--- src/rtl/fetch_unit.sv ---
// Instruction-fetch stage: owns the PC, reads the combinational instruction ROM,
// and buffers {pc, instr} pairs in a small FIFO presented to decode via valid/ready.
module fetch_unit #(
  parameter int unsigned          REG_BITS = 32,
  parameter logic [REG_BITS-1:0]  RESET_PC = '0,
  parameter int unsigned          DEPTH    = 4
) (
  input  logic                clk_i,
  input  logic                reset_i,
  output logic [REG_BITS-1:0] imem_addr_o,
  input  logic [REG_BITS-1:0] imem_rd_i,
  input  logic                redirect_valid_i,
  input  logic [REG_BITS-1:0] redirect_pc_i,
  output logic                out_valid_o,
  input  logic                out_ready_i,
  output logic [REG_BITS-1:0] out_instr_o,
  output logic [REG_BITS-1:0] out_pc_o,
  output logic [REG_BITS-1:0] out_pc_plus4_o
);

  localparam int unsigned PTR_W = (DEPTH > 1) ? $clog2(DEPTH) : 1;
  localparam int unsigned CNT_W = PTR_W + 1;

  localparam logic [REG_BITS-1:0] ALIGN_MASK = ~REG_BITS'(3);
  localparam logic [REG_BITS-1:0] PC_STEP    = REG_BITS'(4);
  localparam logic [CNT_W-1:0]    CNT_FULL   = CNT_W'(DEPTH);
  localparam logic [PTR_W-1:0]    PTR_ONE    = PTR_W'(1);
  localparam logic [CNT_W-1:0]    CNT_ONE    = CNT_W'(1);

  logic [REG_BITS-1:0] pc_q, pc_d;
  logic [PTR_W-1:0]    wr_ptr_q, wr_ptr_d;
  logic [PTR_W-1:0]    rd_ptr_q, rd_ptr_d;
  logic [CNT_W-1:0]    count_q, count_d;

  logic [REG_BITS-1:0] fifo_pc_q    [DEPTH];
  logic [REG_BITS-1:0] fifo_instr_q [DEPTH];

  logic full;
  logic pop;
  logic push;
  logic [REG_BITS-1:0] redirect_pc_aligned;
  logic [REG_BITS-1:0] head_pc;
  logic [REG_BITS-1:0] head_instr;

  assign full                = (count_q == CNT_FULL);
  assign out_valid_o         = (count_q != '0);
  assign pop                 = out_valid_o & out_ready_i;
  // A full FIFO can still accept a fetch on the same edge it is popped.
  assign push                = ~redirect_valid_i & (~full | pop);
  assign redirect_pc_aligned = redirect_pc_i & ALIGN_MASK;

  assign imem_addr_o = {2'b00, pc_q[REG_BITS-1:2]};

  assign head_pc    = fifo_pc_q[rd_ptr_q];
  assign head_instr = fifo_instr_q[rd_ptr_q];

  always_comb begin
    out_instr_o    = '0;
    out_pc_o       = '0;
    out_pc_plus4_o = '0;
    if (out_valid_o) begin
      out_instr_o    = head_instr;
      out_pc_o       = head_pc;
      out_pc_plus4_o = head_pc + PC_STEP;
    end
  end

  always_comb begin
    pc_d     = pc_q;
    wr_ptr_d = wr_ptr_q;
    rd_ptr_d = rd_ptr_q;
    count_d  = count_q;
    if (redirect_valid_i) begin
      // Flush wins over a simultaneous pop; the popped entry is simply dropped.
      pc_d     = redirect_pc_aligned;
      wr_ptr_d = '0;
      rd_ptr_d = '0;
      count_d  = '0;
    end else begin
      if (push) begin
        pc_d     = pc_q + PC_STEP;
        wr_ptr_d = wr_ptr_q + PTR_ONE;
      end
      if (pop) begin
        rd_ptr_d = rd_ptr_q + PTR_ONE;
      end
      if (push && !pop) begin
        count_d = count_q + CNT_ONE;
      end else if (pop && !push) begin
        count_d = count_q - CNT_ONE;
      end
    end
  end

  always_ff @(posedge clk_i) begin
    if (reset_i) begin
      pc_q     <= RESET_PC & ALIGN_MASK;
      wr_ptr_q <= '0;
      rd_ptr_q <= '0;
      count_q  <= '0;
    end else begin
      pc_q     <= pc_d;
      wr_ptr_q <= wr_ptr_d;
      rd_ptr_q <= rd_ptr_d;
      count_q  <= count_d;
    end
  end

  // Storage carries no reset; occupancy alone decides what is valid.
  always_ff @(posedge clk_i) begin
    if (!reset_i && push) begin
      fifo_pc_q[wr_ptr_q]    <= pc_q;
      fifo_instr_q[wr_ptr_q] <= imem_rd_i;
    end
  end

endmodule
--- config.mk ---
export PLATFORM = ihp-sg13g2
export DESIGN_NAME = fetch_unit
export DESIGN_NICKNAME = d
export VERILOG_FILES = /design/src/rtl/fetch_unit.sv
export SDC_FILE = /design/constraint.sdc
export NUM_CORES = 1
export LEC_CHECK = 0
export BUFFER_PORTS_ARGS = -buffer_cell sg13g2_buf_2
export CAP_MARGIN = 20
export CORE_ASPECT_RATIO = 1.2
export CORE_MARGIN = 20
export CORE_UTILIZATION = 58
export DETAILED_ROUTE_END_ITERATION = 16
export GPL_TIMING_DRIVEN = 1
export PLACE_DENSITY = 0.88
export SLEW_MARGIN = 20
export SYNTH_ARGS = -nofsm -noshare
export SYNTH_HDL_FRONTEND = slang
export SYNTH_SLANG_ARGS = --single-unit
--- constraint.sdc ---
create_clock -name clk_i -period 2.52 [get_ports clk_i]
set_input_delay 0.504 -clock clk_i [delete_from_list [all_inputs] [get_ports clk_i]]
set_output_delay 0.504 -clock clk_i [all_outputs]
set_load 0.005 [all_outputs]
# After elaboration in Yosys (flattened, before gate mapping)
# Memory sizes are Yosys's and may differ from the RTL's. A register that Yosys moved wholly into a read port is not among the register bits.
# Cells that the tools add are included.
dict set report classes {
  add_sub_neg 6
  n_bitwise 5
  reduce_logical 10
  n_eq_ne 1
  mux 13
}
# op count
set ops {}
lappend ops {{$mux 32} 5}
lappend ops {{$add 32x3->32 const B} 2}
lappend ops {{$mux 2} 4}
lappend ops {{$mux 3} 2}
lappend ops {{$add 2x1->2 const B} 2}
lappend ops {{$reduce_bool 2->1} 2}
lappend ops {{$add 3x1->3 const B} 1}
lappend ops {{$eq 3x3->1 const B} 1}
lappend ops {{$logic_and 1x1->1} 3}
lappend ops {{$logic_not 1->1} 3}
lappend ops {{$reduce_bool 3->1} 1}
lappend ops {{$sub 3x1->3 const B} 1}
lappend ops {{$and 1x1->1} 2}
lappend ops {{$mux 1} 2}
lappend ops {{$not 1->1} 2}
lappend ops {{$reduce_or 2->1} 1}
lappend ops {{$or 1x1->1} 1}
dict set report totals {
  ff_bits 39
  output_inout_bits 129
  input_bits 68
  memories 2
  ram_bits 256
}
# memory words word_bits rd rd_clocked_by_memory_dff write_ports line
set mem_list {}
lappend mem_list {fifo_instr_q 4 32 1 1 1 36} ;# logic [REG_BITS-1:0] fifo_instr_q [DEPTH];
lappend mem_list {fifo_pc_q 4 32 1 1 1 35} ;# logic [REG_BITS-1:0] fifo_pc_q [DEPTH];

# Depth between registers and ports, before layout
# Gate-level depths: netlist of run 1.
dict set report logic_depth {
  depth_word 8
  mapped_depth 9
}

# Worst setup path before layout of run 1
# OpenSTA, ideal clock, no wires.
dict set report synth_path {
  path_kind {reg-to-output}
  from {register (tool-made name)}
  to {output port out_pc_plus4_o[26]}
  n_path_buf 2
  path_stages_with_launch 9
  required_ns 2.016
  arrival_time_ns 1.420
  path_slack_ns 0.596
  path_cell_list {dfrbpq_1 > buf_16 > mux4_1 > nand4_1 > buf_4 > nor4_2 > nand4_1 > nor3_1 > a21o_1}
}
# element line
set synth_rtl {}
lappend synth_rtl {{end: declaration} 18} ;# output logic [REG_BITS-1:0] out_pc_plus4_o

==> metrics.yaml, run 1 <==
outcome:
  status: "completed"
timing:
  post-route-min-period_ps: 2480
  finalHoldViolations: 0
  setup_viol: 0
  worstMarginPinSlew_ps: 444
  fmax_mhz: 403
  drv_fanout: 0
  fin_crit_sh_pct: 98.4
  final_max_slew_viol_count: 0
  rsz0062_at_grt: "true"
  finClkSkew_ps: 4.87
  setup_tns_ps: 0
  timing.slew.headroom_pct: 82.3
  worst_slack_ps: 40.1
route:
  drt_iter0_drc: 661
  wire_per_inst_um: 31.1
  drc: 0
  first_pass_iters: 5
  wl_metal4_um: 2520
  routed_wl_um: 52800
  viasPerCell: 5.98
  drt-metal2-wl_um: 29400
  wl_metal3_um: 20800
  vias: 10100
  ant_nets: 0
power:
  finalPower_w: 0.0123
  seq_power_share_pct: 58.9
  power_density_nw_per_um2: 385
  ir_drop_mv: 6.45
  p_int_w: 0.0103
  p_clk_share_pct: 31.5
  switching_share_pct: 16.8
  pwr-share-comb_pct: 9.5
  leakage_nw: 972
  p_sw_w: 0.00207
cells_and_area:
  final_cells: 1696
  syn_to_final_growth_pct: 25.2
  fin_nets: 1761
  n_antenna_cell: 0
  final_core_util_pct: 73.8
  drive_gt1_share_pct: 16.9
floorplanning:
  start_util_pct: 59.0
  core_area_um2: 43300
  fp.dieH_um: 270
  dieArea_um2: 62500
  pin_count: 197
  row_count: 60
  nWellTaps: 0
  die_x_um: 232
placed_design:
  io_buffer_count: 188
  gp_congestion: 0.561
  dp_slack_ps: 50.2
  hpwl_um: 39400
  placed_cells: 1605
setup_path:
  crit_path_end_kind: "primary output"
  worst-setup-path-type: "reg -> out"
  path_max_fanout: 6
  worstPathRequired_ps: 2020
  cp-start-kind: "flop"
  r2r_cells: 6
  cp.arrival_ps: 1980
global_route:
  first_global_vias: 10300
  overflow: 0
  grt_pass1_wl_um: 78900
  gr-usage-all-layers_pct: 10.9
  grt_max_degree: 9
  antenna_found_initial: 0
clocking:
  cts_buffers: 45
  clkTransAtPathRegs_ps: 30
  cts_hold_buf: 0
  cts_tree: "built"
  cts-root-buf: "buf_8"
  cts_sinks: 287
  clock_latency_ps: 300
  cts_buffer_depth: 3
  h-tree-depth: 3
yosys:
  ys_ff_latch: 287
  synthTopCellsByArea: "dfrbpq_1 (55%), mux2_1 (16%), mux4_1 (9.2%)"
  synth.most_common_cell: "dfrbpq_1"
  synth_commonest_cells: "dfrbpq_1 (287), mux2_1 (232), buf_1 (95)"
  synthCells: 1107
  synth-seq-area-share_pct: 55.0
  synth_area_um2: 25600
  synth_cell_types: 33
  synthFlopType: "dfrbpq_1"
  synth_top_area_share_pct: 55.0
  yosys_warnings: 1
  yosysTopAreaCell: "dfrbpq_1"
  avgSynthCellArea_um2: 23.1
flow_run:
  drv_cap: 0
min_path:
  hp-class: "reg -> reg"
  holdPathStages: 2
-- final cells by class --
type                            instances  area, um^2
Tie cell                              293        2130
Inverter                               15        81.6
Clock inverter                          1        5.44
Multi-Input combinational cell        697       10500
Timing Repair Buffer                  354        3150
Clock buffer                           49        2030
Fill cell                            1611       11300
Sequential cell                       287       14100
-- through the flow --
stage / hold WS (ps) / area [um^2]
floorplan: 262 / 27700
global placement: 271 / 29400
detailed placement: 277 / 29400
CTS: 284 / 31700
global route: 295 / 32000
finish: 286 / 32000
-- layer usage --
layer   global-route usage (%)  part of all wire [%]
Metal2                    29.4                    56
Metal3                    15.3                    39
Metal4                   0.555                   4.8
Metal5                       0                     0
-- cell families (layout without fill, tap and decap cells) --
logic type	Yosys count	after routing	synth area share, %
flip-flops	287	287	55.0
other	2	293	0.0568
XOR/XNOR	46	46	2.61
AO/OA/AOI/OAI	69	69	2.65
AND/OR/NAND/NOR	288	288	10.1
multiplexers	294	294	25.7
buffers and inverters	121	419	3.87
-- layout by cell type, fill, tap and decap left out, drive strengths merged --
master  count
nor2b      67
nand4      23
xnor2      27
a21o       12
nor2       50
buf       403
and2       14
inv        16
nand3      30
or4         3
a21oi      19
dfrbpq    287
mux2      232
and3        5
nor3       21
mux4       62
and4        5
nor4       11
nand3b      1
tiehi     287
nand2      57
tielo       6
xor2       19
a22oi       1
o21ai      37
nand2b      1
-- flip-flops by register name, summed over array words and instances (netlist names), named ones only --
signal	cells
fifo_instr_q	128
fifo_pc_q	120
pc_q	30
count_q	3
rd_ptr_q	2
wr_ptr_q	2
-- power by group through the flow --
stage / Combinational (W) / Sequential (W) / Clock (W)
detailed placement: 0.00111 / 0.00730 / 0
CTS: 0.00115 / 0.00727 / 0.00389
finish: 0.00117 / 0.00726 / 0.00389
global placement: 0.00108 / 0.00727 / 0
floorplan: 0.000826 / 0.00719 / 0
global route: 0.00127 / 0.00731 / 0.00403
-- what timing repair did --
item / CTS / global route
setup endpoints to repair: 28 / 25
gates cloned: 0 / 0
resized for setup: 24 / 17
pin swaps: 4 / 15
setup buffers: 15 / 26
-- path summary, 6_finish.rpt --
kind                                    from                          to  slack [ps]
hold / removal    fifo_pc_q[3][30]$_DFFE_PP_  fifo_pc_q[3][30]$_DFFE_PP_         290
hold reg to reg   fifo_pc_q[3][30]$_DFFE_PP_  fifo_pc_q[3][30]$_DFFE_PP_         290
setup reg to reg        pc_q[7]$_SDFFE_PP0P_       pc_q[28]$_SDFFE_PP0P_         640
setup / recovery                        flop          out_pc_plus4_o[13]          40
-- critical path: stages, from the launching register on --
cell      delay (ps)
dfrbpq_2         200
buf_8             90
buf_16            80
mux4_1           250
buf_2            120
nand3_1          150
nor3_2           130
buf_8            120
buf_8             70
nand3_1          150
nor3_1           130
a21o_1           110
buf_2             80
Power figures use the tool's default switching activity.
==> inputs of run 2 (changes only) <==
==> constraint.sdc (replaced) <==
create_clock -name clk_i -period 2.5 [get_ports clk_i]
set_input_delay 0.5 -clock clk_i [delete_from_list [all_inputs] [get_ports clk_i]]
set_output_delay 0.5 -clock clk_i [all_outputs]
set_load 0.005 [all_outputs]
==> metrics.yaml, run 2 (synthesized netlist as in run 1, its figures left out) <==
outcome:
  status: "completed"
clocking:
  clkTransAtPathRegs_ps: 20
  cts_hold_buf: 0
  cts_sinks: 287
  cts_buffers: 45
  cts_tree: "built"
  h-tree-depth: 3
  cts-root-buf: "buf_8"
  clock_latency_ps: 310
  cts_buffer_depth: 3
power:
  power_density_nw_per_um2: 388
  finalPower_w: 0.0124
  leakage_nw: 968
  ir_drop_mv: 4.96
global_route:
  grt_pass1_wl_um: 78000
  gr-usage-all-layers_pct: 10.8
  grt_max_degree: 9
  first_global_vias: 10400
  overflow: 0
  antenna_found_initial: 0
floorplanning:
  nWellTaps: 0
  row_count: 60
  pin_count: 197
  dieArea_um2: 62500
  start_util_pct: 59.0
  fp.dieH_um: 270
  core_area_um2: 43300
  die_x_um: 232
timing:
  final_max_slew_viol_count: 0
  fin_crit_sh_pct: 98.2
  finClkSkew_ps: 11.8
  post-route-min-period_ps: 2450
  fmax_mhz: 407
  timing.slew.headroom_pct: 82.7
  setup_viol: 0
  drv_fanout: 0
  rsz0062_at_grt: "true"
  finalHoldViolations: 0
  worstMarginPinSlew_ps: 434
route:
  drc: 0
  ant_nets: 0
  drt-metal2-wl_um: 29400
  vias: 10200
  drt_iter0_drc: 512
  wire_per_inst_um: 31.4
  routed_wl_um: 53300
  wl_metal4_um: 3100
  first_pass_iters: 5
  wl_metal3_um: 20700
  viasPerCell: 6.02
setup_path:
  cpPeakStageDelay_ps: 250
  cp.arrival_ps: 1950
  path_max_fanout: 5
  r2r_cells: 6
  worstPathRequired_ps: 2000
  cp-start-kind: "flop"
  worstReg2RegStart: "pc_q[7]$_SDFFE_PP0P_"
  r2r_end: "pc_q[28]$_SDFFE_PP0P_"
  r2r_slack_ps: 640
  crit_path_end_kind: "primary output"
  worst-setup-path-type: "reg -> out"
  crit_end: "out_pc_plus4_o[13]"
  worst_path_max_delay_cell: "dfrbpq_2"
  path_cells: "buf_4 -> mux4_1 -> nand3_1 -> nor3_2 -> buf_8 -> buf_8 -> nand3_1 -> buf_1 -> a21o_1 -> buf_2"
cells_and_area:
  largest_reg_flops: 128
  reg_top3: "fifo_instr_q: 128 flops, fifo_pc_q: 120 flops, pc_q: 30 flops"
  n_antenna_cell: 0
  final_cells: 1694
  drive_gt1_share_pct: 17.0
  most-common-layout-cells: "tiehi (287), dfrbpq_1 (285), mux2_1 (232)"
  final_core_util_pct: 73.9
  fin_nets: 1759
  stdcell_area_um2: 32000
  final_common_cell: "tiehi"
  regMostFlops: "fifo_instr_q"
  syn_to_final_growth_pct: 25.4
min_path:
  hp-class: "reg -> reg"
  worstHoldStart: "fifo_pc_q[1][9]$_DFFE_PP_"
  holdPathStages: 2
placed_design:
  postPlaceCellArea_um2: 29500
  hpwl_um: 39200
  gp_congestion: 0.563
  placed_cells: 1610
  io_buffer_count: 188
flow_run:
  drv_cap: 0
==> run 2: changes by cell type in the layout (fill, tap and decap cells not counted) <==
| cell | change |
|---|---|
| nor2_1 | +2 |
| nor3_1 | -2 |
| nand2_1 | -1 |
| buf_1 | -2 |
| buf_16 | +1 |
| nand2_2 | +1 |
| buf_4 | -3 |
| nor2_2 | -2 |
| nor3_2 | +2 |
| buf_8 | +2 |
==> run 2: worst min-delay path by stage <==
stage / to / slack [ps]
finish: fifo_pc_q[1][9]$_DFFE_PP_ / 290
global route: fifo_pc_q[3][9]$_DFFE_PP_ / 310
CTS: fifo_pc_q[3][27]$_DFFE_PP_ / 280
detailed placement: fifo_pc_q[2][24]$_DFFE_PP_ / 280
global placement: fifo_pc_q[1][22]$_DFFE_PP_ / 270
floorplan: fifo_pc_q[1][16]$_DFFE_PP_ / 260
==> run 2: layout make-up <==
| cell class | count | area [um^2] |
|---|---|---|
| fill | 1625 | 11300 |
| timing repair buffer | 352 | 3180 |
| clock inverter | 1 | 5.44 |
| sequential | 287 | 14100 |
| inverter | 15 | 81.6 |
| tie | 293 | 2130 |
| multi-input combinational | 697 | 10600 |
| clock buffer | 49 | 2030 |
==> run 2: worst max-delay path: cells and delay by family (launching register included) <==
family,cells,cell delay [ps]
buf+inv,5,560
simple gates,3,430
flops,1,250
mux,1,230
compound gates,1,150
==> run 2: routing by layer <==
| metal | track usage, % | part of all wire (%) | vias up |
|---|---|---|---|
| Metal1 | - | - | 5118 |
| Metal2 | 28.8 | 55 | 4751 |
| Metal3 | 15.0 | 39 | 330 |
| Metal4 | 1.04 | 5.8 | 4 |
| Metal5 | 0 | 0.0038 | - |
==> run 2: what timing repair did <==
action / 4_1_cts / 5_1_grt
setup buffers: 10 / 24
setup endpoints to repair: 28 / 29
resized for setup: 17 / 24
pin swaps: 4 / 17
==> run 2: power by group <==
| part | internal, W | total, W | switching (W) |
|---|---|---|---|
| Clock | 0.00258 | 0.00393 | 0.00134 |
| Combinational | 0.000695 | 0.00118 | 0.000488 |
| Sequential | 0.00706 | 0.00732 | 0.000261 |
| Total | 0.0103 | 0.0124 | 0.00209 |
==> run 2: per-stage QoR <==
stage | TNS (ps) | hold slack, ps | setup WS (ps)
2_1_floorplan | 0 | 262 | 580
3_3_place_gp | 0 | 271 | 114
3_5_place_dp | 0 | 276 | 83.9
4_1_cts | 0 | 284 | 1.48
5_1_grt | -396 | 308 | -96.2
6_report | 0 | 290 | 45.9
==> inputs of run 3 (changes only) <==
--- a/config.mk
+++ b/config.mk
@@ -5,12 +5,12 @@
 export SDC_FILE = /design/constraint.sdc
 export NUM_CORES = 1
 export LEC_CHECK = 0
-export BUFFER_PORTS_ARGS = -buffer_cell sg13g2_buf_2
 export CAP_MARGIN = 20
 export CORE_ASPECT_RATIO = 1.2
 export CORE_MARGIN = 20
-export CORE_UTILIZATION = 58
+export CORE_UTILIZATION = 62
 export DETAILED_ROUTE_END_ITERATION = 16
+export DONT_BUFFER_PORTS = 1
 export GPL_TIMING_DRIVEN = 1
 export PLACE_DENSITY = 0.88
 export SLEW_MARGIN = 20
==> metrics.yaml, run 3 (synthesized netlist as in run 1, its figures left out) <==
outcome:
  status: "completed"
setup_path:
  worstPathRequired_ps: 2000
  path_max_fanout: 6
  cp.arrival_ps: 1910
  r2r_cells: 6
  r2r_slack_ps: 560
  cp-start-kind: "flop"
  worst-setup-path-type: "reg -> out"
  crit_path_end_kind: "primary output"
  worstReg2RegStart: "pc_q[7]$_SDFFE_PP0P_"
  r2r_end: "pc_q[28]$_SDFFE_PP0P_"
cells_and_area:
  most-common-layout-cells: "tiehi (287), dfrbpq_1 (285), mux2_1 (232)"
  drive_gt1_share_pct: 6.01
  n_antenna_cell: 0
  final_common_cell: "tiehi"
  reg_top3: "fifo_instr_q: 128 flops, fifo_pc_q: 120 flops, pc_q: 30 flops"
  fin_nets: 1562
  largest_reg_flops: 128
  regMostFlops: "fifo_instr_q"
  syn_to_final_growth_pct: 17.9
timing:
  post-route-min-period_ps: 2410
  drv_fanout: 0
  final_max_slew_viol_count: 0
  finClkSkew_ps: 10.3
  timing.slew.headroom_pct: 82.8
  finalHoldViolations: 0
  worstMarginPinSlew_ps: 432
  setup_viol: 0
  hold_ws_ps: 242
  setup_tns_ps: 0
  fin_crit_sh_pct: 96.4
  fmax_mhz: 415
global_route:
  first_global_vias: 9594
  overflow: 0
  grt_pass1_wl_um: 74100
  grt_max_degree: 38
  antenna_found_initial: 0
  gr-usage-all-layers_pct: 10.9
route:
  drt-metal2-wl_um: 27700
  top_layer: "Metal4"
  drc: 0
  vias: 9250
  viasPerCell: 6.18
  wl_metal3_um: 20700
  wire_per_inst_um: 33.2
  wl_metal4_um: 1230
  routed_wl_um: 49600
  first_pass_iters: 4
  ant_nets: 0
  drt_iter0_drc: 398
min_path:
  whs_endpoint: "pc_q[22]$_SDFFE_PP0P_"
  worstHoldStart: "reset_i"
  hp-class: "in -> reg"
  holdPathStages: 1
clocking:
  cts-root-buf: "buf_8"
  h-tree-depth: 3
  cts_tree: "built"
  cts_buffers: 45
  clkTransAtPathRegs_ps: 30
  cts_sinks: 287
  cts_buffer_depth: 3
  clock_latency_ps: 310
  cts_hold_buf: 0
floorplanning:
  row_count: 58
  pin_count: 197
  fp.dieH_um: 262
  start_util_pct: 63.1
  core_area_um2: 40500
  die_x_um: 225
  dieArea_um2: 59100
  nWellTaps: 0
power:
  finalPower_w: 0.0123
  ir_drop_mv: 4.74
  power_density_nw_per_um2: 408
  p_int_w: 0.0102
  seq_power_share_pct: 59.7
  leakage_nw: 880
  p_clk_share_pct: 31.9
  switching_share_pct: 16.5
  p_sw_w: 0.00203
  pwr-share-comb_pct: 8.4
placed_design:
  gp_congestion: 0.555
  io_buffer_count: 0
  hpwl_um: 37000
flow_run:
  drv_cap: 0
## run 3: what timing repair did
action | in CTS | in global routing
endpoints found under the setup margin | 20 | 18
resized for setup | 15 | 14
hold endpoints to repair | 0 | 0
setup buffers | 20 | 17
pin swaps | 3 | 4
## run 3: critical path: stages, from the launching register on
cell and delay [ps]:
dfrbpq_2 200, buf_1 90, mux4_1 310, nand4_1 130, buf_4 130, nor3_1 110, buf_2 120, buf_2 120
nand4_1 160, xor2_1 150, nor2_2 90
## run 3: layout make-up
class	count	area [um^2]
Inverter	15	81.6
Fill cell	1516	10400
Clock buffer	49	2030
Multi-Input combinational cell	697	10500
Clock inverter	1	5.44
Timing Repair Buffer	155	1290
Tie cell	293	2130
Sequential cell	287	14100
## run 3: worst max-delay path by stage
stage | endpoint | slack, ps | startpoint | depth (start not counted)
3_5_place_dp | out_pc_plus4_o[31] | 90 | flop | 8
3_3_place_gp | out_pc_plus4_o[31] | 140 | flop | 8
4_1_cts | out_pc_plus4_o[22] | -3 | flop | 10
5_1_grt | out_pc_plus4_o[26] | -30 | flop | 10
6_report | out_pc_plus4_o[22] | 90 | flop | 10
2_1_floorplan | out_pc_plus4_o[26] | 580 | flop | 8
## run 3: power groups by stage
stage,clock network (W),logic (W),registers (W)
2_1_floorplan,0,0.000833,0.00724
3_3_place_gp,0,0.000948,0.00733
3_5_place_dp,0,0.000980,0.00736
4_1_cts,0.00393,0.00101,0.00733
5_1_grt,0.00408,0.00112,0.00737
6_report,0.00392,0.00103,0.00733
## run 3: routing by layer
metal	vias up	GRT usage (%)
Metal1	4700	-
Metal4	0	0.126
Metal2	4356	28.6
Metal3	194	16.2
Metal5	-	0
## run 3: per-stage QoR
stage | area (um^2) | worst slack, ps | std cells | util [%]
final | 30100 | 90.5 | 1497 | 74.3
after global routing | 30100 | -26.5 | 1497 | 74.3
after CTS | 29900 | -3.43 | 1480 | 73.8
after detailed placement | 27700 | 88.0 | 1410 | 68.2
after global placement | 27700 | 138 | 1410 | 68.2
after floorplan | 27700 | 580 | 1398 | -
